$ cat src/rtl/traffic_pkg.sv
// Shared definitions for the traffic phase scheduler: state codes,
// signal-head encodings and the green-exit decision.
package traffic_pkg;

    typedef logic [2:0] state_t;

    localparam state_t ST_G1   = 3'd0;
    localparam state_t ST_Y1   = 3'd1;
    localparam state_t ST_AR1  = 3'd2;
    localparam state_t ST_G2   = 3'd3;
    localparam state_t ST_Y2   = 3'd4;
    localparam state_t ST_AR2  = 3'd5;
    localparam state_t ST_WALK = 3'd6;

    // Signal head: [2]=green, [1]=yellow, [0]=red.
    localparam logic [2:0] LT_GREEN  = 3'b100;
    localparam logic [2:0] LT_YELLOW = 3'b010;
    localparam logic [2:0] LT_RED    = 3'b001;

    // Seconds-in-state counter saturates here while a green rests.
    localparam logic [7:0] SEC_MAX = 8'hFF;

    // A green ends only if someone else is waiting, and then either at the
    // maximum or, once the minimum is served, as soon as its own demand goes.
    function automatic logic green_exit(
        input logic [8:0] elapsed,
        input logic [8:0] green_min,
        input logic [8:0] green_max,
        input logic       own_demand,
        input logic       conflict
    );
        return conflict &&
               ((elapsed >= green_max) || ((elapsed >= green_min) && !own_demand));
    endfunction

endpackage

$ cat src/rtl/traffic_phase_scheduler_tick_gen.sv
// One-second tick prescaler. Restarts from zero on clr so every state
// begins with a full tick period.
module tick_gen #(
    parameter int TICK_DIV = 100000000
) (
    input  logic clk,
    input  logic rst,
    input  logic clr,
    output logic tick
);

    localparam int                CNT_W    = $clog2(TICK_DIV);
    localparam logic [CNT_W-1:0] CNT_LAST = CNT_W'(TICK_DIV - 1);

    logic [CNT_W-1:0] r_cnt;

    // Count 0..TICK_DIV-1, wrapping on the last count or on a state change.
    always_ff @(posedge clk or posedge rst) begin
        // NOTE: non-blocking assignments in clocked blocks so every register
        // samples pre-edge values regardless of block ordering.
        if (rst)
            r_cnt <= '0;
        else if (clr || (r_cnt == CNT_LAST))
            r_cnt <= '0;
        else
            r_cnt <= r_cnt + CNT_W'(1);
    end

    assign tick = (r_cnt == CNT_LAST);

endmodule

$ cat src/rtl/traffic_phase_scheduler.sv
// Actuated two-approach intersection controller with a pedestrian walk
// phase. Phase FSM, seconds timer, pedestrian latch and Moore light decode.
module traffic_phase_scheduler
    import traffic_pkg::*;
#(
    parameter int TICK_DIV  = 100000000,
    parameter int GREEN_MIN = 5,
    parameter int GREEN_MAX = 15,
    parameter int YELLOW_T  = 2,
    parameter int ALLRED_T  = 1,
    parameter int WALK_T    = 6
) (
    input  logic       clk,
    input  logic       rst,
    input  logic       sense1,
    input  logic       sense2,
    input  logic       ped_req,
    output logic       ped_ack,
    output logic       walk,
    output logic [2:0] light1,
    output logic [2:0] light2,
    output logic [2:0] phase
);

    localparam logic [8:0] P_GMIN = 9'(GREEN_MIN);
    localparam logic [8:0] P_GMAX = 9'(GREEN_MAX);
    localparam logic [8:0] P_YEL  = 9'(YELLOW_T);
    localparam logic [8:0] P_AR   = 9'(ALLRED_T);
    localparam logic [8:0] P_WALK = 9'(WALK_T);

    state_t     r_state;
    state_t     w_state_next;
    state_t     r_next_after_walk;
    logic       w_tick;
    logic       w_state_change;
    logic [7:0] r_sec;
    logic [8:0] w_elapsed;
    logic       r_ped_pending;
    logic       r_ped_ack;
    logic       w_ped_accept;
    logic       w_walk_entry;

    assign w_state_change = (w_state_next != r_state);
    assign w_elapsed      = {1'b0, r_sec} + 9'd1;
    assign w_walk_entry   = (w_state_next == ST_WALK) && (r_state != ST_WALK);
    assign w_ped_accept   = ped_req && !r_ped_pending && (r_state != ST_WALK);

    tick_gen #(
        .TICK_DIV (TICK_DIV)
    ) u_tick_gen (
        .clk  (clk),
        .rst  (rst),
        .clr  (w_state_change),
        .tick (w_tick)
    );

    // State register; reset parks in AR2 so the first green served is G1.
    always_ff @(posedge clk or posedge rst) begin
        if (rst)
            r_state <= ST_AR2;
        else
            r_state <= w_state_next;
    end

    // Next-state logic: greens are actuated, the other states are timed.
    always_comb begin
        // NOTE: default assignment first so no path through the case can
        // leave the signal unassigned and infer a latch.
        w_state_next = r_state;
        case (r_state)
            ST_G1:
                if (w_tick && green_exit(w_elapsed, P_GMIN, P_GMAX, sense1,
                                         sense2 | r_ped_pending))
                    w_state_next = ST_Y1;
            ST_Y1:
                if (w_tick && (w_elapsed == P_YEL))
                    w_state_next = ST_AR1;
            ST_AR1:
                if (w_tick && (w_elapsed == P_AR))
                    w_state_next = r_ped_pending ? ST_WALK : ST_G2;
            ST_G2:
                if (w_tick && green_exit(w_elapsed, P_GMIN, P_GMAX, sense2,
                                         sense1 | r_ped_pending))
                    w_state_next = ST_Y2;
            ST_Y2:
                if (w_tick && (w_elapsed == P_YEL))
                    w_state_next = ST_AR2;
            ST_AR2:
                if (w_tick && (w_elapsed == P_AR))
                    w_state_next = r_ped_pending ? ST_WALK : ST_G1;
            ST_WALK:
                if (w_tick && (w_elapsed == P_WALK))
                    w_state_next = r_next_after_walk;
            default:
                w_state_next = ST_AR2;
        endcase
    end

    // Moore output decode from the state register only.
    always_comb begin
        light1 = LT_RED;
        light2 = LT_RED;
        walk   = 1'b0;
        case (r_state)
            ST_G1:   light1 = LT_GREEN;
            ST_Y1:   light1 = LT_YELLOW;
            ST_G2:   light2 = LT_GREEN;
            ST_Y2:   light2 = LT_YELLOW;
            ST_WALK: walk   = 1'b1;
            default: ;
        endcase
    end

    assign phase   = r_state;
    assign ped_ack = r_ped_ack;

    // Seconds spent in the current state; restarts on every transition.
    always_ff @(posedge clk or posedge rst) begin
        if (rst)
            r_sec <= '0;
        else if (w_state_change)
            r_sec <= '0;
        else if (w_tick && (r_sec != SEC_MAX))
            r_sec <= r_sec + 8'd1;
    end

    // Pedestrian latch, acknowledge pulse and the green that follows WALK.
    always_ff @(posedge clk or posedge rst) begin
        if (rst) begin
            r_ped_pending     <= 1'b0;
            r_ped_ack         <= 1'b0;
            r_next_after_walk <= ST_G1;
        end else begin
            r_ped_ack <= w_ped_accept;
            if (w_walk_entry)
                r_ped_pending <= 1'b0;
            else if (w_ped_accept)
                r_ped_pending <= 1'b1;
            if (w_walk_entry)
                r_next_after_walk <= (r_state == ST_AR1) ? ST_G2 : ST_G1;
        end
    end

endmodule

$ cat config.mk
export PLATFORM = ihp-sg13g2
export DESIGN_NAME = traffic_phase_scheduler
export DESIGN_NICKNAME = d
export VERILOG_FILES = /design/src/rtl/traffic_pkg.sv /design/src/rtl/traffic_phase_scheduler_tick_gen.sv /design/src/rtl/traffic_phase_scheduler.sv
export SDC_FILE = /design/constraint.sdc
export NUM_CORES = 1
export LEC_CHECK = 0
export BUFFER_PORTS_ARGS = -buffer_cell sg13g2_buf_2
export CAP_MARGIN = 25
export CORE_UTILIZATION = 65
export CTS_CLUSTER_DIAMETER = 120
export DETAILED_ROUTE_END_ITERATION = 10
export PLACE_DENSITY = 0.84
export SYNTH_ARGS = -nofsm -noshare
export SYNTH_HDL_FRONTEND = slang
export SYNTH_SLANG_ARGS = --single-unit
$ cat constraint.sdc
create_clock -name clk -period 4.2 [get_ports clk]
set_input_delay 0.42 -clock clk [delete_from_list [all_inputs] [get_ports clk]]
set_output_delay 0.42 -clock clk [all_outputs]
set_load 0.01 [all_outputs]
$ cat ihp-sg13g2_excerpts/config.mk
# Excerpt of ihp-sg13g2/config.mk
# A value set with ?= is a default, which the design's own settings replace.
export DONT_USE_CELLS += \
sg13g2_lgcp_1 \
sg13g2_sighold \
sg13g2_slgcp_1 \
sg13g2_dfrbp_2
export IO_PLACER_V ?= Metal2
export IO_PLACER_H ?= Metal3
export CORE_MARGIN ?= 17.5
export PLACE_DENSITY ?= 0.65
export MIN_ROUTING_LAYER    ?= Metal2
export MAX_ROUTING_LAYER    ?= Metal5
$ cat ihp-sg13g2_excerpts/tech.lef
# Excerpt of ihp-sg13g2/lef/sg13g2_tech.lef
LAYER Metal1
  TYPE ROUTING ;
  DIRECTION HORIZONTAL ;
  PITCH 0.42 ;
  WIDTH 0.16 ;
END Metal1
LAYER Metal2
  TYPE ROUTING ;
  DIRECTION VERTICAL ;
  PITCH 0.48 ;
  WIDTH 0.20 ;
END Metal2
LAYER Metal3
  TYPE ROUTING ;
  DIRECTION HORIZONTAL ;
  PITCH 0.42 ;
  WIDTH 0.20 ;
END Metal3
LAYER Metal4
  TYPE ROUTING ;
  DIRECTION VERTICAL ;
  PITCH 0.48 ;
  WIDTH 0.20 ;
END Metal4
LAYER Metal5
  TYPE ROUTING ;
  DIRECTION HORIZONTAL ;
  PITCH 0.42 ;
  WIDTH 0.20 ;
END Metal5
# Excerpt of ihp-sg13g2/lef/sg13g2_stdcell.lef
SITE CoreSite
  CLASS CORE ;
  SIZE 0.48 BY 3.78 ;
END CoreSite
$ cat ihp-sg13g2_excerpts/setRC.tcl
# Excerpt of ihp-sg13g2/setRC.tcl
# kohm/um and pF/um, for estimates until the routed wires are extracted.
set_layer_rc -layer Metal2 -resistance 2.53519E-03 -capacitance 1.69121E-04
set_layer_rc -layer Metal3 -resistance 1.54329E-03 -capacitance 1.82832E-04
set_layer_rc -layer Metal4 -resistance 6.31424E-04 -capacitance 1.66454E-04
set_layer_rc -layer Metal5 -resistance 6.84051E-04 -capacitance 8.57431E-05
set_wire_rc -signal -resistance 2.07259E-03 -capacitance 1.73072E-04
set_wire_rc -clock -resistance 2.48603E-03 -capacitance 1.44812E-04
$ cat ihp-sg13g2_excerpts/cells.lib
/* Excerpt of the cell library that the flow read, with its values unchanged. It holds, for a
   selection of cell families, the type with the most instances after synthesis of the first run. It
   also covers part of the worst setup path after layout of the first run. Delay tables are given
   for some arcs of that path, cut to the rows and columns near its slews and loads. The other
   tables are samples, cut to their first index points. Other cells, attributes and tables are
   omitted. */
/* ihp-sg13g2/lib/sg13g2_stdcell_typ_1p20V_25C.lib */
library (sg13g2_stdcell_typ_1p20V_25C) {
  delay_model : table_lookup;
  capacitive_load_unit (1,pf);
  leakage_power_unit : "1pW";
  time_unit : "1ns";
  voltage_unit : "1V";
  nom_temperature : 25;
  nom_voltage : 1.2;
  operating_conditions (sg13g2_stdcell_typ_1p20V_25C) {
    process : 1;
    temperature : 25;
    voltage : 1.2;
  }
  power_lut_template (POWER_7x7ds1) {
    variable_1 : input_transition_time;
    variable_2 : total_output_net_capacitance;
  }
  lu_table_template (TIMING_DELAY_7x7ds1) {
    variable_1 : input_net_transition;
    variable_2 : total_output_net_capacitance;
  }
  power_lut_template (passive_POWER_7x1ds1) {
    variable_1 : input_transition_time;
  }
  cell (sg13g2_dfrbpq_1) {
    area : 48.9888;
    cell_leakage_power : 510.516;
    pin (Q) {
      direction : "output";
      function : "IQ";
      timing () {
        related_pin : "CLK";
        timing_sense : non_unate;
        timing_type : rising_edge;
        cell_rise (TIMING_DELAY_7x7ds1) {
          index_1 ("0.0186, 0.0966, 0.174");
          index_2 ("0.001, 0.0234");
          values ( \
            "0.156312, 0.221556", \
            "0.193883, 0.259702", \
            "0.219552, 0.28525" \
          );
        }
      }
    }
    pin (CLK) {
      direction : "input";
      capacitance : 0.00276968;
      internal_power () {
        rise_power (passive_POWER_7x1ds1) {
          index_1 ("0.0186, 0.0966");
          values ( \
            "0.0110468, 0.0106605" \
          );
        }
      }
    }
    pin (D) {
      direction : "input";
      capacitance : 0.00141962;
    }
    pin (RESET_B) {
      direction : "input";
      capacitance : 0.00508666;
    }
    ff (IQ,IQN) {
      clear : "RESET_B'";
      clocked_on : "CLK";
      next_state : "D";
    }
  }
  cell (sg13g2_inv_1) {
    area : 5.4432;
    cell_leakage_power : 63.0032;
    pin (Y) {
      direction : "output";
      function : "!(A)";
    }
    pin (A) {
      direction : "input";
      capacitance : 0.00286745;
    }
  }
  cell (sg13g2_nand2_1) {
    area : 7.2576;
    cell_leakage_power : 81.2456;
    pin (Y) {
      direction : "output";
      function : "!(A*B)";
    }
    pin (A) {
      direction : "input";
      capacitance : 0.00288593;
    }
    pin (B) {
      direction : "input";
      capacitance : 0.00297812;
    }
  }
  cell (sg13g2_nand4_1) {
    area : 10.8864;
    pin (Y) {
      direction : "output";
      function : "!(A*B*C*D)";
      timing () {
        related_pin : "A";
        timing_sense : negative_unate;
        timing_type : combinational;
        cell_fall (TIMING_DELAY_7x7ds1) {
          index_1 ("0.0966, 0.174");
          index_2 ("0.001, 0.0234, 0.039");
          values ( \
            "0.0832838, 0.269501, 0.392465", \
            "0.101703, 0.302745, 0.426483" \
          );
        }
      }
    }
    pin (A) {
      direction : "input";
      capacitance : 0.00287103;
    }
    pin (B) {
      direction : "input";
      capacitance : 0.00301034;
    }
    pin (C) {
      direction : "input";
      capacitance : 0.00302907;
    }
    pin (D) {
      direction : "input";
      capacitance : 0.00299934;
    }
  }
  cell (sg13g2_nor2_1) {
    area : 7.2576;
    cell_leakage_power : 82.9235;
    pin (Y) {
      direction : "output";
      function : "!(A+B)";
      internal_power () {
        related_pin : "B";
        rise_power (POWER_7x7ds1) {
          index_1 ("0.0186, 0.0966, 0.174");
          index_2 ("0.001, 0.0234");
          values ( \
            "0.00214703, 0.00254861", \
            "0.00206685, 0.00230515", \
            "0.00221496, 0.00228389" \
          );
        }
      }
    }
    pin (A) {
      direction : "input";
      capacitance : 0.00304068;
    }
    pin (B) {
      direction : "input";
      capacitance : 0.00291906;
    }
  }
  cell (sg13g2_nor3_1) {
    area : 9.072;
    pin (Y) {
      direction : "output";
      function : "!(A+B+C)";
      timing () {
        related_pin : "C";
        timing_sense : negative_unate;
        timing_type : combinational;
        cell_rise (TIMING_DELAY_7x7ds1) {
          index_1 ("0.0186, 0.0966, 0.174");
          index_2 ("0.001, 0.0234");
          values ( \
            "0.05497, 0.255903", \
            "0.079928, 0.28532", \
            "0.0963977, 0.315647" \
          );
        }
      }
    }
    pin (A) {
      direction : "input";
      capacitance : 0.00301098;
    }
    pin (B) {
      direction : "input";
      capacitance : 0.00302226;
    }
    pin (C) {
      direction : "input";
      capacitance : 0.00289876;
    }
  }
  cell (sg13g2_o21ai_1) {
    area : 9.072;
    pin (Y) {
      direction : "output";
      function : "!((A1+A2)*B1)";
      timing () {
        related_pin : "A2";
        timing_sense : negative_unate;
        timing_type : combinational;
        cell_rise (TIMING_DELAY_7x7ds1) {
          index_1 ("0.0186, 0.0966");
          index_2 ("0.0234, 0.039");
          values ( \
            "0.216364, 0.323736", \
            "0.251992, 0.359716" \
          );
        }
      }
    }
    pin (A1) {
      direction : "input";
      capacitance : 0.00337155;
    }
    pin (A2) {
      direction : "input";
      capacitance : 0.0033406;
    }
    pin (B1) {
      direction : "input";
      capacitance : 0.00320963;
    }
  }
  cell (sg13g2_or4_1) {
    area : 14.5152;
    pin (X) {
      direction : "output";
      function : "(A+B+C+D)";
      timing () {
        related_pin : "B";
        timing_sense : positive_unate;
        timing_type : combinational;
        cell_fall (TIMING_DELAY_7x7ds1) {
          index_1 ("0.174, 0.3294");
          index_2 ("0.0234, 0.039");
          values ( \
            "0.315357, 0.35701", \
            "0.349032, 0.391333" \
          );
        }
      }
    }
    pin (A) {
      direction : "input";
      capacitance : 0.00258785;
    }
    pin (B) {
      direction : "input";
      capacitance : 0.00249715;
    }
    pin (C) {
      direction : "input";
      capacitance : 0.00246439;
    }
    pin (D) {
      direction : "input";
      capacitance : 0.00238229;
    }
  }
  cell (sg13g2_xor2_1) {
    area : 14.5152;
    cell_leakage_power : 184.817;
    pin (X) {
      direction : "output";
      function : "(A^B)";
    }
    pin (A) {
      direction : "input";
      capacitance : 0.00574527;
    }
    pin (B) {
      direction : "input";
      capacitance : 0.00513561;
    }
  }
}
Yosys cells after proc, flatten, opt, wreduce, memory -nomap -nowiden

Cells that the tools add are included.

Eq/ne operators: 14
Muxes and demuxes: 19
$add $sub $neg: 3
Bitwise logic cells: 2
Magnitude comparators: 2
Reduce and logical (&&, ||, !) cells: 22

Operators with widths:

| kind                                                               | count |
|---|---|
| adder 27 x 1 -> 27 bit (second input constant)                     | 1 |
| == test 27 bit (second input constant)                             | 1 |
| two-way mux 27 bit                                                 | 1 |
| two-way mux 3 bit                                                  | 9 |
| one-hot mux 3 bit (7 select lines)                                 | 1 |
| two-way mux 8 bit                                                  | 2 |
| logical AND 1 bit                                                  | 13 |
| == test 3 bit (second input constant)                              | 4 |
| one-hot mux 3 bit (2 select lines)                                 | 2 |
| adder 8 x 1 -> 9 bit (second input constant)                       | 1 |
| == test 9 x 1 -> 1 bit (second input constant)                     | 1 |
| == test 9 x 2 -> 1 bit (second input constant)                     | 1 |
| == test 9 x 3 -> 1 bit (second input constant)                     | 1 |
| greater-or-equal comparator 9 x 3 -> 1 bit (second input constant) | 1 |
| greater-or-equal comparator 9 x 4 -> 1 bit (second input constant) | 1 |
| adder 8 x 1 -> 8 bit (second input constant)                       | 1 |
| != test 8 bit (second input constant)                              | 1 |
| == test 3 x 2 -> 1 bit (second input constant)                     | 2 |
| nonzero test 2 bit                                                 | 2 |
| == test 3 x 1 -> 1 bit (second input constant)                     | 1 |
| zero test 1 bit                                                    | 3 |
| zero test 3 bit                                                    | 1 |
| logical OR 1 bit                                                   | 3 |
| two-way mux 1 bit                                                  | 3 |
| other kinds (4)                                                    | 5 |

Bits of input ports: 5
Register bits after elaboration: 43

Depth between registers and ports, before layout

Gate-level depths: netlist of the first run.

Depth in word-level cells: 11
Mapped depth: 8
Gate-level depth less buffers: 6

Modules after synthesis

A second synthesis of the first run with hierarchy kept.

Cells, all modules: 272
Area, all modules: 4338.2 um2

By module, submodules not included:

| module                  | times used | cells an instance | area each (um2) |
|---|---|---|---|
| tick_gen                | 1          | 137               | 2491.2 |
| traffic_phase_scheduler | 1          | 135               | 1847.0 |

Worst setup path before layout of the first run

OpenSTA, ideal clock, no wires.

Kind: register -> register
Start point: register u_tick_gen.r_cnt[0]
End point: register r_sec[3]
Slack: 2.758 ns
Data required time: 4.073 ns
Path buffers: 1
Arrival: 1.315 ns
Period minus slack after synthesis: 1.442 ns
Stages on the path, launching flop included: 8
Cells stage by stage: dfrbpq_1 nand4_1 or4_1 buf_4 nor4_2 nand4_1 xor2_1 nor3_2

Cells in the longest elaborated chain, start to end: 6
Elaborated cells between the ends (all ways): 18
Classes of those cells: 2 x eq/ne; 9 x mux; 7 x reduce/logical

RTL lines:

| item                                                           | RTL line                               | source |
|---|---|---|
| from (decl)                                                    | traffic_phase_scheduler_tick_gen.sv:15 | `logic [CNT_W-1:0] r_cnt;` |
| from (signal assigned)                                         | traffic_phase_scheduler_tick_gen.sv:26 | `r_cnt <= r_cnt + CNT_W'(1);` |
| == test 27 bit *                                               | traffic_phase_scheduler_tick_gen.sv:29 | `assign tick = (r_cnt == CNT_LAST);` |
| logical AND 1 bit (on tied branches)                           | n/a                                    |  |
| two-way mux 3 bit, or another cell as far along                | traffic_phase_scheduler.sv:92          | `if (w_tick && (w_elapsed == P_WALK))` |
| one-hot mux 3 bit (7 select lines)                             | traffic_phase_scheduler.sv:70          | `case (r_state)` |
| != test 3 bit                                                  | traffic_phase_scheduler.sv:43          | `assign w_state_change = (w_state_next != r_state);` |
| two-way mux 8 bit / nonzero test 2 bit (equally long branches) | n/a                                    |  |
| to (signal assigned)                                           | traffic_phase_scheduler.sv:124         | `r_sec <= r_sec + 8'd1;` |
| to (decl)                                                      | traffic_phase_scheduler.sv:36          | `logic [7:0] r_sec;` |

Every way passes the cells marked *; elsewhere a longest branch is shown, timed or not.
A chain may end at the register's enable or synchronous reset.

Worst setup path after layout of the first run

Start point: register u_tick_gen.r_cnt[0]
End point: register r_sec[0]

Same word-level chain as after synthesis.

Cells and area after synthesis of the first run, for the excerpt's cell types

Cells by type:

| cell             | count | area of all instances (um2) |
|---|---|---|
| nor2_1           | 43    | 312.1 |
| dfrbpq_1         | 41    | 2008.5 |
| nand2_1          | 22    | 159.7 |
| xor2_1           | 18    | 261.3 |
| inv_1            | 17    | 92.5 |
| nor3_1           | 15    | 136.1 |
| nand4_1          | 14    | 152.4 |
| o21ai_1          | 7     | 63.5 |
| or4_1            | 2     | 29.0 |
| other types (22) | 103   | 1173.8 |
| all cells        | 282   | 4389.0 |

Slew, load and delay along the final worst setup path of the first run

Loads are pin plus wire capacitance. Wire resistance can move a delay away from a plain table lookup.

Kind: register -> register
Launch clock arrival: 0.2235 ns

Arcs:

| cell     | timing arc | edges        | input wire delay (ns) | input transition (ns) | fanout | output load (pF) | cell delay (ns) |
|---|---|---|---|---|---|---|---|
| dfrbpq_1 | CLK to Q   | rise to rise | 0.0000                | 0.0429                | 5      | 0.0229           | 0.2317 |
| nand4_1  | A to Y     | rise to fall | 0.0004                | 0.0995                | 6      | 0.0258           | 0.2896 |
| or4_1    | B to X     | fall to fall | 0.0004                | 0.3053                | 6      | 0.0285           | 0.3573 |
| nor3_1   | C to Y     | fall to rise | 0.0004                | 0.1211                | 4      | 0.0147           | 0.2136 |
| nand2_1  | B to Y     | rise to fall | 0.0002                | 0.2247                | 1      | 0.0051           | 0.1042 |
| o21ai_1  | A2 to Y    | fall to rise | 0.0000                | 0.0636                | 8      | 0.0387           | 0.3416 |
| nor3_1   | B to Y     | rise to fall | 0.0009                | 0.4008                | 1      | 0.0040           | 0.1160 |

Arrival: 1.8800 ns
Data required time: 4.2859 ns
Slack: 2.4058 ns

==> flow_summary.yaml, run 1 <==
pwr:
  power_density_nw_per_um2: 146
  combPwrFrac_pct: 1.1
  p_leak_nw: 135
  power.switching_uw: 94.5
  intPower_uw: 590
  ir_drop_mv: 1.15
  power_frac_seq_pct: 73.7
  p_clk_share_pct: 25.2
  swShare_pct: 13.8
route:
  wirelength_mm: 6.82
  drt-wirelength-per-cell_microns: 21.6
  drc: 0
  num_vias: 2015
  drtIter0Drc: 111
  drt-vias-per-instance: 6.40
  antenna_left: 0
  drtPass1Iterations: 4
setup_path:
  crit_arrival_ps: 1880
  crit_fanout: 8
  path_class: "reg2reg"
  cp_top_family: "simple AND/OR/NAND/NOR gates"
  cp_common_cell: "nor3_1"
  required_ps: 4290
  worstSetupEndpointType: "flip-flop"
  path_cells: "nand4_1, or4_1, nor3_1, nand2_1, o21ai_1, nor3_1"
  start_kind: "flip-flop"
  critPathBufInv: 0
  crit_slowest_cell: "or4_1"
  slowest_delay_ps: 360
clocking:
  cts-resized-gates: 0
  ctsRootBufferMaster: "buf_4"
  clk_pin_slew_ps: 40
  htree_num_levels: 3
  clkLatencyLatePin_ps: 230
  cts_hold_buf: 0
  cts_sinks: 41
  postCtsSetupBuffers: 0
  cts_tree: "done"
  cts_buffers: 9
  cts_max_path_buffers: 2
synthesis:
  synthTopCellsByArea: "dfrbpq_1 (46%), nor2_1 (7.1%), xor2_1 (6.0%)"
  syn_avg_cell_area_sq_um: 15.6
  synth_top_area_share_pct: 45.8
  synth_top_area_cell: "dfrbpq_1"
  syn_nets: 287
  ys.flop_type: "dfrbpq_1"
  ys_seq_area_share_pct: 45.8
  synthesis.area_sq_um: 4390
  yosysWarningCount: 1
  synth_seq_cells: 41
  synth_cells: 282
  ys_types: 31
floorplanning:
  design.die.area_sq_um: 13700
  die_w_microns: 117
  taps: 0
  die_y_microns: 117
  row_count: 21
  core_area_sq_um: 6480
  io_pins: 16
  initial_core_util_pct: 67.8
timing:
  hold_violations: 0
  worst_slew_pin_slew_ps: 423
  rsz0062_at_grt: "false"
  fin_crit_sh_pct: 42.7
  finalSetupViolCount: 0
  maxSlewHeadroom_pct: 83.1
  drv_fanout: 0
  hold_slack_ps: 326
  fin_skew_ps: 5.86
  max_freq_mhz: 557
  period_minus_slack_ps: 1790
  drv_slew: 0
  finalSetupTns_ps: 0
worst_hold_path:
  hp-class: "reg2reg"
grt:
  antenna_found_initial: 0
  grt_usage_pct: 7.27
  grt-ovfl-total: 0
  grt_max_degree: 9
  grt_pass1_wl_mm: 11.4
  grt_pass1_vias: 1995
place:
  gp_congestion: 0.488
  placed_cell_area_sq_um: 4520
  placed_cells: 299
  numPortBuffers: 15
  place_hpwl_mm: 5.09
finish:
  nFillCells: 301
  antennaDiodeCount: 0
  nets: 315
  final_util_pct: 72.3
  seq_area_sq_um: 2010
  drive_above_1_share_pct: 8.89
  fin_area_sq_um: 4680
  area_delta_synth_final_pct: 6.74
  multi_input_area_sq_um: 2160
  final-instance-count-excl-fill: 315
flow_run:
  drv_cap: 0
run_status:
  status: "finished clean"
==> kinds of logic after synthesis <==
group,synth area share [%]
simple gates,31.6
flops,45.8
xor+xnor,10.6
buf+inv,4.96
compound gates,5.83
mux,1.24
==> through the flow <==
stage                     total power, mW  setup WS [ps]
after floorplan                     0.515           2760
after global routing                0.704           2170
after CTS                           0.688           2410
final                               0.685           2410
after global placement              0.519           2490
after detailed placement            0.519           2430
==> layer usage <==
metal / track usage (%) / routed length [microns]
Metal2: 18.0 / 3600
Metal3: 11.9 / 2980
Metal4: 0 / 217
Metal5: 0 / 18
==> area by class of cell <==
type	instances	share of cell area (%)
Clock buffer	9	2.79
Multi-Input combinational cell	210	46.2
Sequential cell	41	42.9
Timing Repair Buffer	31	5.38
Inverter	17	1.98
Clock inverter	7	0.813
==> power groups by stage <==
stage	sequential, mW	combinational (mW)	clock (mW)
after floorplan	0.511	0.00412	0
after detailed placement	0.511	0.00776	0
after global routing	0.504	0.00854	0.192
after global placement	0.511	0.00768	0
after CTS	0.505	0.00780	0.175
final	0.505	0.00762	0.173
==> flip-flops by register name, indices dropped and copies added (netlist names) <==
register	count
phase	3
u_tick_gen.r_cnt	27
r_next_after_walk	1
ped_ack	1
r_sec	8
r_ped_pending	1
==> Yosys cell counts (8+ instances only) <==
cell type / number
nor3_1: 15
buf_2: 9
and2_1: 8
dfrbpq_1: 41
inv_1: 17
nand4_1: 14
nand2_1: 22
a21oi_1: 8
xor2_1: 18
xnor2_1: 14
nor2_1: 43
nand3_1: 16
==> worst paths after layout <==
check	from	to	slack (ps)	cells past startpoint
min in group asynchronous	rst	r_sec[6]$_DFFE_PP0P_	470	2
min	u_tick_gen.r_cnt[0]$_DFF_PP0_	u_tick_gen.r_cnt[0]$_DFF_PP0_	330	1
max	u_tick_gen.r_cnt[0]$_DFF_PP0_	r_sec[0]$_DFFE_PP0P_	2410	6
max in group asynchronous	rst	u_tick_gen.r_cnt[8]$_DFF_PP0_	3100	5
max reg2reg	u_tick_gen.r_cnt[0]$_DFF_PP0_	r_sec[0]$_DFFE_PP0P_	2410	6
min reg2reg	u_tick_gen.r_cnt[0]$_DFF_PP0_	u_tick_gen.r_cnt[0]$_DFF_PP0_	330	1
==> placed cells by master, fill, tap and decap left out <==
master and count:
nor2b_1 5, nor4_1 6, nand3b_1 1, buf_4 9, and2_1 8, inv_1 24
or4_2 1, nor2_1 43, nand2b_1 2, a22oi_1 2, xor2_1 18, xnor2_1 14
mux2_1 3, and3_1 4, or4_1 2, buf_1 16, and4_1 6, a221oi_1 5
nor3_2 2, nand2_1 22, dfrbpq_1 41, o21ai_1 7, nand3_1 16, or2_1 2
nor3_1 15, nor4_2 1, or3_1 1, a21o_1 2, nand4_1 14, a21oi_1 8
buf_2 15
Power figures use the tool's default switching activity.
==> run 2, diff against run 1 <==
Settings changed: CORE_UTILIZATION 65 to 54, PLACE_DENSITY 0.84 to 0.74.
Clock period 4.2 ns to 1.5 ns, I/O delays scaled along.
==> run 2 against run 1 <==
Total power rose to 2.8 times the previous value. Largest power group unchanged. Non-clock buffer count up 23. Register-to-register slack worse by 2300 ps. Die area up 14%. Critical endpoint is now r_sec[3]$_DFFE_PP0P_.
==> flow_summary.yaml, run 2 (same netlist as run 1, synthesis figures left out) <==
pwr:
  p_clk_share_pct: 25.2
  power_density_nw_per_um2: 392
  power_frac_seq_pct: 73.7
  p_leak_nw: 208
  ir_drop_mv: 3.58
  power.switching_uw: 266
  swShare_pct: 13.9
  combPwrFrac_pct: 1.2
  p_total_mw: 1.92
  intPower_mw: 1.65
grt:
  grt_usage_pct: 6.74
  grt-ovfl-total: 0
  grt_pass1_wl_mm: 12.1
  grt_pass1_vias: 2136
  grt_max_degree: 9
  antenna_found_initial: 0
timing:
  hold_violations: 0
  max_freq_mhz: 706
  drv_fanout: 0
  drv_slew: 0
  period_minus_slack_ps: 1420
  fin_skew_ps: 3.10
  fin_crit_sh_pct: 94.5
  worst_slew_pin_slew_ps: 323
  rsz0062_at_grt: "true"
  maxSlewHeadroom_pct: 87.1
  hold_slack_ps: 94.7
  finalSetupViolCount: 0
setup_path:
  crit_fanout: 6
  start_kind: "flip-flop"
  worstSetupEndpointType: "flip-flop"
  crit_arrival_ps: 1520
  reg2reg_from: "u_tick_gen.r_cnt[16]$_DFF_PP0_"
  reg2reg_to: "r_sec[3]$_DFFE_PP0P_"
  r2r_slack_ps: 80
  path_class: "reg2reg"
  required_ps: 1600
  reg2reg_depth: 7
clocking:
  cts_tree: "done"
  cts_sinks: 41
  cts_buffers: 9
  clkLatencyLatePin_ps: 230
  cts_hold_buf: 0
  htree_num_levels: 3
  ctsRootBufferMaster: "buf_4"
  clk_pin_slew_ps: 40
  cts_max_path_buffers: 2
place:
  place_hpwl_mm: 5.45
  numPortBuffers: 15
  gp_congestion: 0.473
  placed_cell_area_sq_um: 4650
floorplanning:
  design.die.area_sq_um: 15700
  taps: 0
  die_w_microns: 125
  row_count: 23
  initial_core_util_pct: 56.2
  io_pins: 16
  die_y_microns: 125
  core_area_sq_um: 7800
finish:
  nets: 338
  nFillCells: 397
  final_common_cell: "nor2_1"
  fin_area_sq_um: 4900
  largest_reg_flops: 27
  seq_area_sq_um: 2020
  drive_above_1_share_pct: 13.0
  area_delta_synth_final_pct: 11.5
  antennaDiodeCount: 0
  final_cell_mix: "nor2_1 (43), dfrbpq_1 (36), buf_1 (32)"
  largest_register: "u_tick_gen.r_cnt"
  multi_input_area_sq_um: 2180
worst_hold_path:
  min_to: "ped_ack$_DFF_PP0_"
  worstHoldStart: "ped_req"
  hp-class: "in2reg"
  hold_depth: 2
run_status:
  status: "finished clean"
route:
  drt-vias-per-instance: 6.16
  drtPass1Iterations: 4
  wirelength_mm: 7.21
  antenna_left: 0
  drtIter0Drc: 122
  drc: 0
  drt-wirelength-per-cell_microns: 21.3
  num_vias: 2082
flow_run:
  drv_cap: 0
==> run 2: cell types whose count changed in the layout (fill, tap and decap cells not counted) <==
cell and delta:
nor4_1 -1, and4_2 +1, dfrbpq_1 -5, buf_2 +7, nor3_2 +1, buf_1 +16
nor4_2 +1, or2_2 +1, and4_1 -1, nor3_1 -1, or2_1 -1, dfrbpq_2 +5
==> run 2: per-layer routing <==
layer	up-vias	share of wire (%)	routed length (microns)	track usage (%)
Metal4	0	1.2	87	0
Metal1	1106	-	-	-
Metal2	945	55	3950	17.2
Metal3	31	44	3170	10.6
Metal5	-	0	0	0
==> run 2: area by class of cell <==
| class | instances | share of cell area, % |
|---|---|---|
| repair buffers | 54 | 8.82 |
| inverters | 17 | 1.89 |
| multi-input cells | 210 | 44.6 |
| clock inverters | 7 | 0.778 |
| clock buffers | 9 | 2.67 |
| flip-flops and latches | 41 | 41.2 |
==> run 2: worst max-delay path, cell delays in order, from the launching register on <==
cell      delay, ps
dfrbpq_2        210
nand4_1         110
or4_1           310
nor4_2          220
buf_1           120
nand4_1         130
xor2_1          130
nor3_2           70
==> run 2: worst max path at each step <==
stage | startpoint | end | slack (ps) | cells past startpoint
after floorplan | u_tick_gen.r_cnt[0]$_DFF_PP0_ | r_sec[3]$_DFFE_PP0P_ | 60 | 7
after global placement | u_tick_gen.r_cnt[15]$_DFF_PP0_ | r_sec[0]$_DFFE_PP0P_ | 60 | 7
after detailed placement | u_tick_gen.r_cnt[2]$_DFF_PP0_ | u_tick_gen.r_cnt[12]$_DFF_PP0_ | 50 | 7
after CTS | u_tick_gen.r_cnt[2]$_DFF_PP0_ | u_tick_gen.r_cnt[12]$_DFF_PP0_ | 30 | 7
after global routing | u_tick_gen.r_cnt[5]$_DFF_PP0_ | r_sec[2]$_DFFE_PP0P_ | -20 | 7
final | u_tick_gen.r_cnt[16]$_DFF_PP0_ | r_sec[3]$_DFFE_PP0P_ | 80 | 7
==> run 2: repair_timing <==
item,in CTS,in global routing
setup endpoints to repair,0,35
setup buffers,0,6
resized for setup,0,10
==> run 2: through the flow <==
step / util, % / setup WS [ps] / std cells / TNS, ps
after floorplan: - / 58.3 / 282 / 0
final: 62.7 / 82.9 / 338 / 0
after global placement: 59.6 / 55.4 / 316 / 0
after detailed placement: 59.6 / 52.2 / 316 / 0
after global routing: 62.7 / -16.3 / 338 / -21.4
after CTS: 61.8 / 29.4 / 332 / 0
==> run 2: power by group through the flow <==
stage	Clock, mW	Combinational (mW)	Sequential [mW]
6_report	0.483	0.0226	1.41
5_1_grt	0.539	0.0255	1.41
4_1_cts	0.493	0.0229	1.41
3_5_place_dp	0	0.0227	1.43
3_3_place_gp	0	0.0220	1.43
2_1_floorplan	0	0.0115	1.43
==> run 3, diff against run 2 <==
--- a/config.mk
+++ b/config.mk
@@ -9,6 +9,7 @@
 export CAP_MARGIN = 25
-export CORE_UTILIZATION = 54
+export CORE_UTILIZATION = 40
 export CTS_CLUSTER_DIAMETER = 120
 export DETAILED_ROUTE_END_ITERATION = 10
-export PLACE_DENSITY = 0.74
+export GPL_ROUTABILITY_DRIVEN = 0
+export PLACE_DENSITY = 0.57
 export SYNTH_ARGS = -nofsm -noshare
--- a/constraint.sdc
+++ b/constraint.sdc
@@ -3,2 +3,2 @@
 set_output_delay 0.15 -clock clk [all_outputs]
-set_load 0.01 [all_outputs]
+set_load 0.1 [all_outputs]
==> run 3 against run 2 <==
First-iteration DRC count is 8.2% higher. Largest cell class unchanged. Global-route usage is 1.0 points lower. Worst hold slack got worse by 2.4 ps. Final area increased by 3.1%. Non-clock buffer count up 2. Via count increased by 0.19%. Critical path depth unchanged. Clock skew up 2.2 ps. Critical endpoint unchanged. Sequential share of layout area is 1.2 points lower. Utilization fell by 15 points. Combinational power rose by 13%. Setup slack gained 4.0 ps.
==> flow_summary.yaml, run 3 (same netlist as run 1, synthesis figures left out) <==
setup_path:
  required_ps: 1610
  path_cells: "nand4_1, or4_1, nor4_2, buf_2, nand4_1, xor2_1, nor3_2"
  crit_slowest_cell: "or4_1"
  critPathBufInv: 1
  cp.depth: 7
  reg2reg_depth: 7
  start_kind: "flip-flop"
  crit_arrival_ps: 1520
  cp_top_family: "simple AND/OR/NAND/NOR gates"
  cp_common_cell: "nand4_1"
  slowest_delay_ps: 320
  crit_fanout: 6
  path_class: "reg2reg"
  worstSetupEndpointType: "flip-flop"
finish:
  final_cell_mix: "nor2_1 (40), dfrbpq_1 (36), buf_1 (31)"
  drive_above_1_share_pct: 17.9
  area_delta_synth_final_pct: 15.0
  final_common_cell: "nor2_1"
  largest_register: "u_tick_gen.r_cnt"
  nets: 340
  fin_area_sq_um: 5050
  antennaDiodeCount: 0
  nFillCells: 648
  largest_reg_flops: 27
place:
  numPortBuffers: 15
  preCtsSetupSlack_ps: 26.4
  placed_cell_area_sq_um: 4810
  place_hpwl_mm: 5.77
timing:
  drv_fanout: 0
  hold_violations: 0
  max_freq_mhz: 708
  fin_skew_ps: 5.34
  hold_slack_ps: 92.3
  worst_slew_pin_slew_ps: 278
  finalSetupTns_ps: 0
  drv_slew: 0
  maxSlewHeadroom_pct: 88.9
  fin_crit_sh_pct: 94.2
  fin_ws_ps: 86.9
  finalSetupViolCount: 0
  period_minus_slack_ps: 1410
worst_hold_path:
  hp-class: "in2reg"
  hold_depth: 2
floorplanning:
  core_area_sq_um: 10600
  die_y_microns: 140
  initial_core_util_pct: 41.3
  die_w_microns: 140
  row_count: 27
  taps: 0
  io_pins: 16
  design.die.area_sq_um: 19500
route:
  drt-vias-per-instance: 6.14
  wirelength_mm: 7.54
  num_vias: 2086
  drtPass1Iterations: 4
  antenna_left: 0
  drc: 0
  drtIter0Drc: 132
  drt-wirelength-per-cell_microns: 22.2
clocking:
  cts_buffers: 9
  cts_tree: "done"
  cts_max_path_buffers: 2
  cts_hold_buf: 0
  clkLatencyLatePin_ps: 230
  clk_pin_slew_ps: 50
  ctsRootBufferMaster: "buf_4"
  cts_sinks: 41
  htree_num_levels: 3
grt:
  grt_max_degree: 9
  grt_pass1_vias: 2221
  antenna_found_initial: 0
  grt_pass1_wl_mm: 12.8
  grt_usage_pct: 5.69
  grt-ovfl-total: 0
run_status:
  status: "finished clean"
flow_run:
  drv_cap: 0
pwr:
  power_density_nw_per_um2: 382
  p_leak_nw: 369
  ir_drop_mv: 4.26
  p_total_mw: 1.93
-- run 3: per-stage QoR --
step	instances	utilization [%]
floorplan	282	-
global placement	320	45.2
detailed placement	320	45.2
CTS	336	46.8
global route	340	47.5
finish	340	47.5
-- run 3: path summary, 6_finish.rpt --
check                                                from                        endpoint  slack, ps
setup reg to reg           u_tick_gen.r_cnt[16]$_DFF_PP0_            r_sec[3]$_DFFE_PP0P_         90
max in group asynchronous                             rst  u_tick_gen.r_cnt[10]$_DFF_PP0_        850
hold / removal                                    ped_req               ped_ack$_DFF_PP0_         90
hold reg to reg            u_tick_gen.r_cnt[16]$_DFF_PP0_  u_tick_gen.r_cnt[16]$_DFF_PP0_        340
setup / recovery           u_tick_gen.r_cnt[16]$_DFF_PP0_            r_sec[3]$_DFFE_PP0P_         90
min in group asynchronous                             rst            r_sec[3]$_DFFE_PP0P_        270
-- run 3: repair_timing --
| action | 4_1_cts | 5_1_grt |
|---|---|---|
| endpoints found under the setup margin | 0 | 37 |
| gates resized for setup | 0 | 9 |
| setup buffers | 0 | 4 |
-- run 3: metal layers --
layer   GRT usage [%]  routed length, microns  up-vias
Metal1              -                       -     1112
Metal2           13.9                    3880      950
Metal5              0                       0        -
Metal4              0                     138        0
Metal3           9.36                    3530       24
-- run 3: area by class of cell --
class	instances	area [sq um]	area share (%)
multi-input combinational	210	2260	44.7
sequential	41	2020	40.0
timing repair buffer	56	497	9.85
clock buffer	9	131	2.59
inverter	17	107	2.12
clock inverter	7	38.1	0.755
-- run 3: report_power, final --
group / internal, mW / total [mW] / switching, mW
sequential: 1.41 / 1.41 / 0.000000000000000119
clock: 0.234 / 0.488 / 0.254
combinational: 0.00809 / 0.0255 / 0.0174
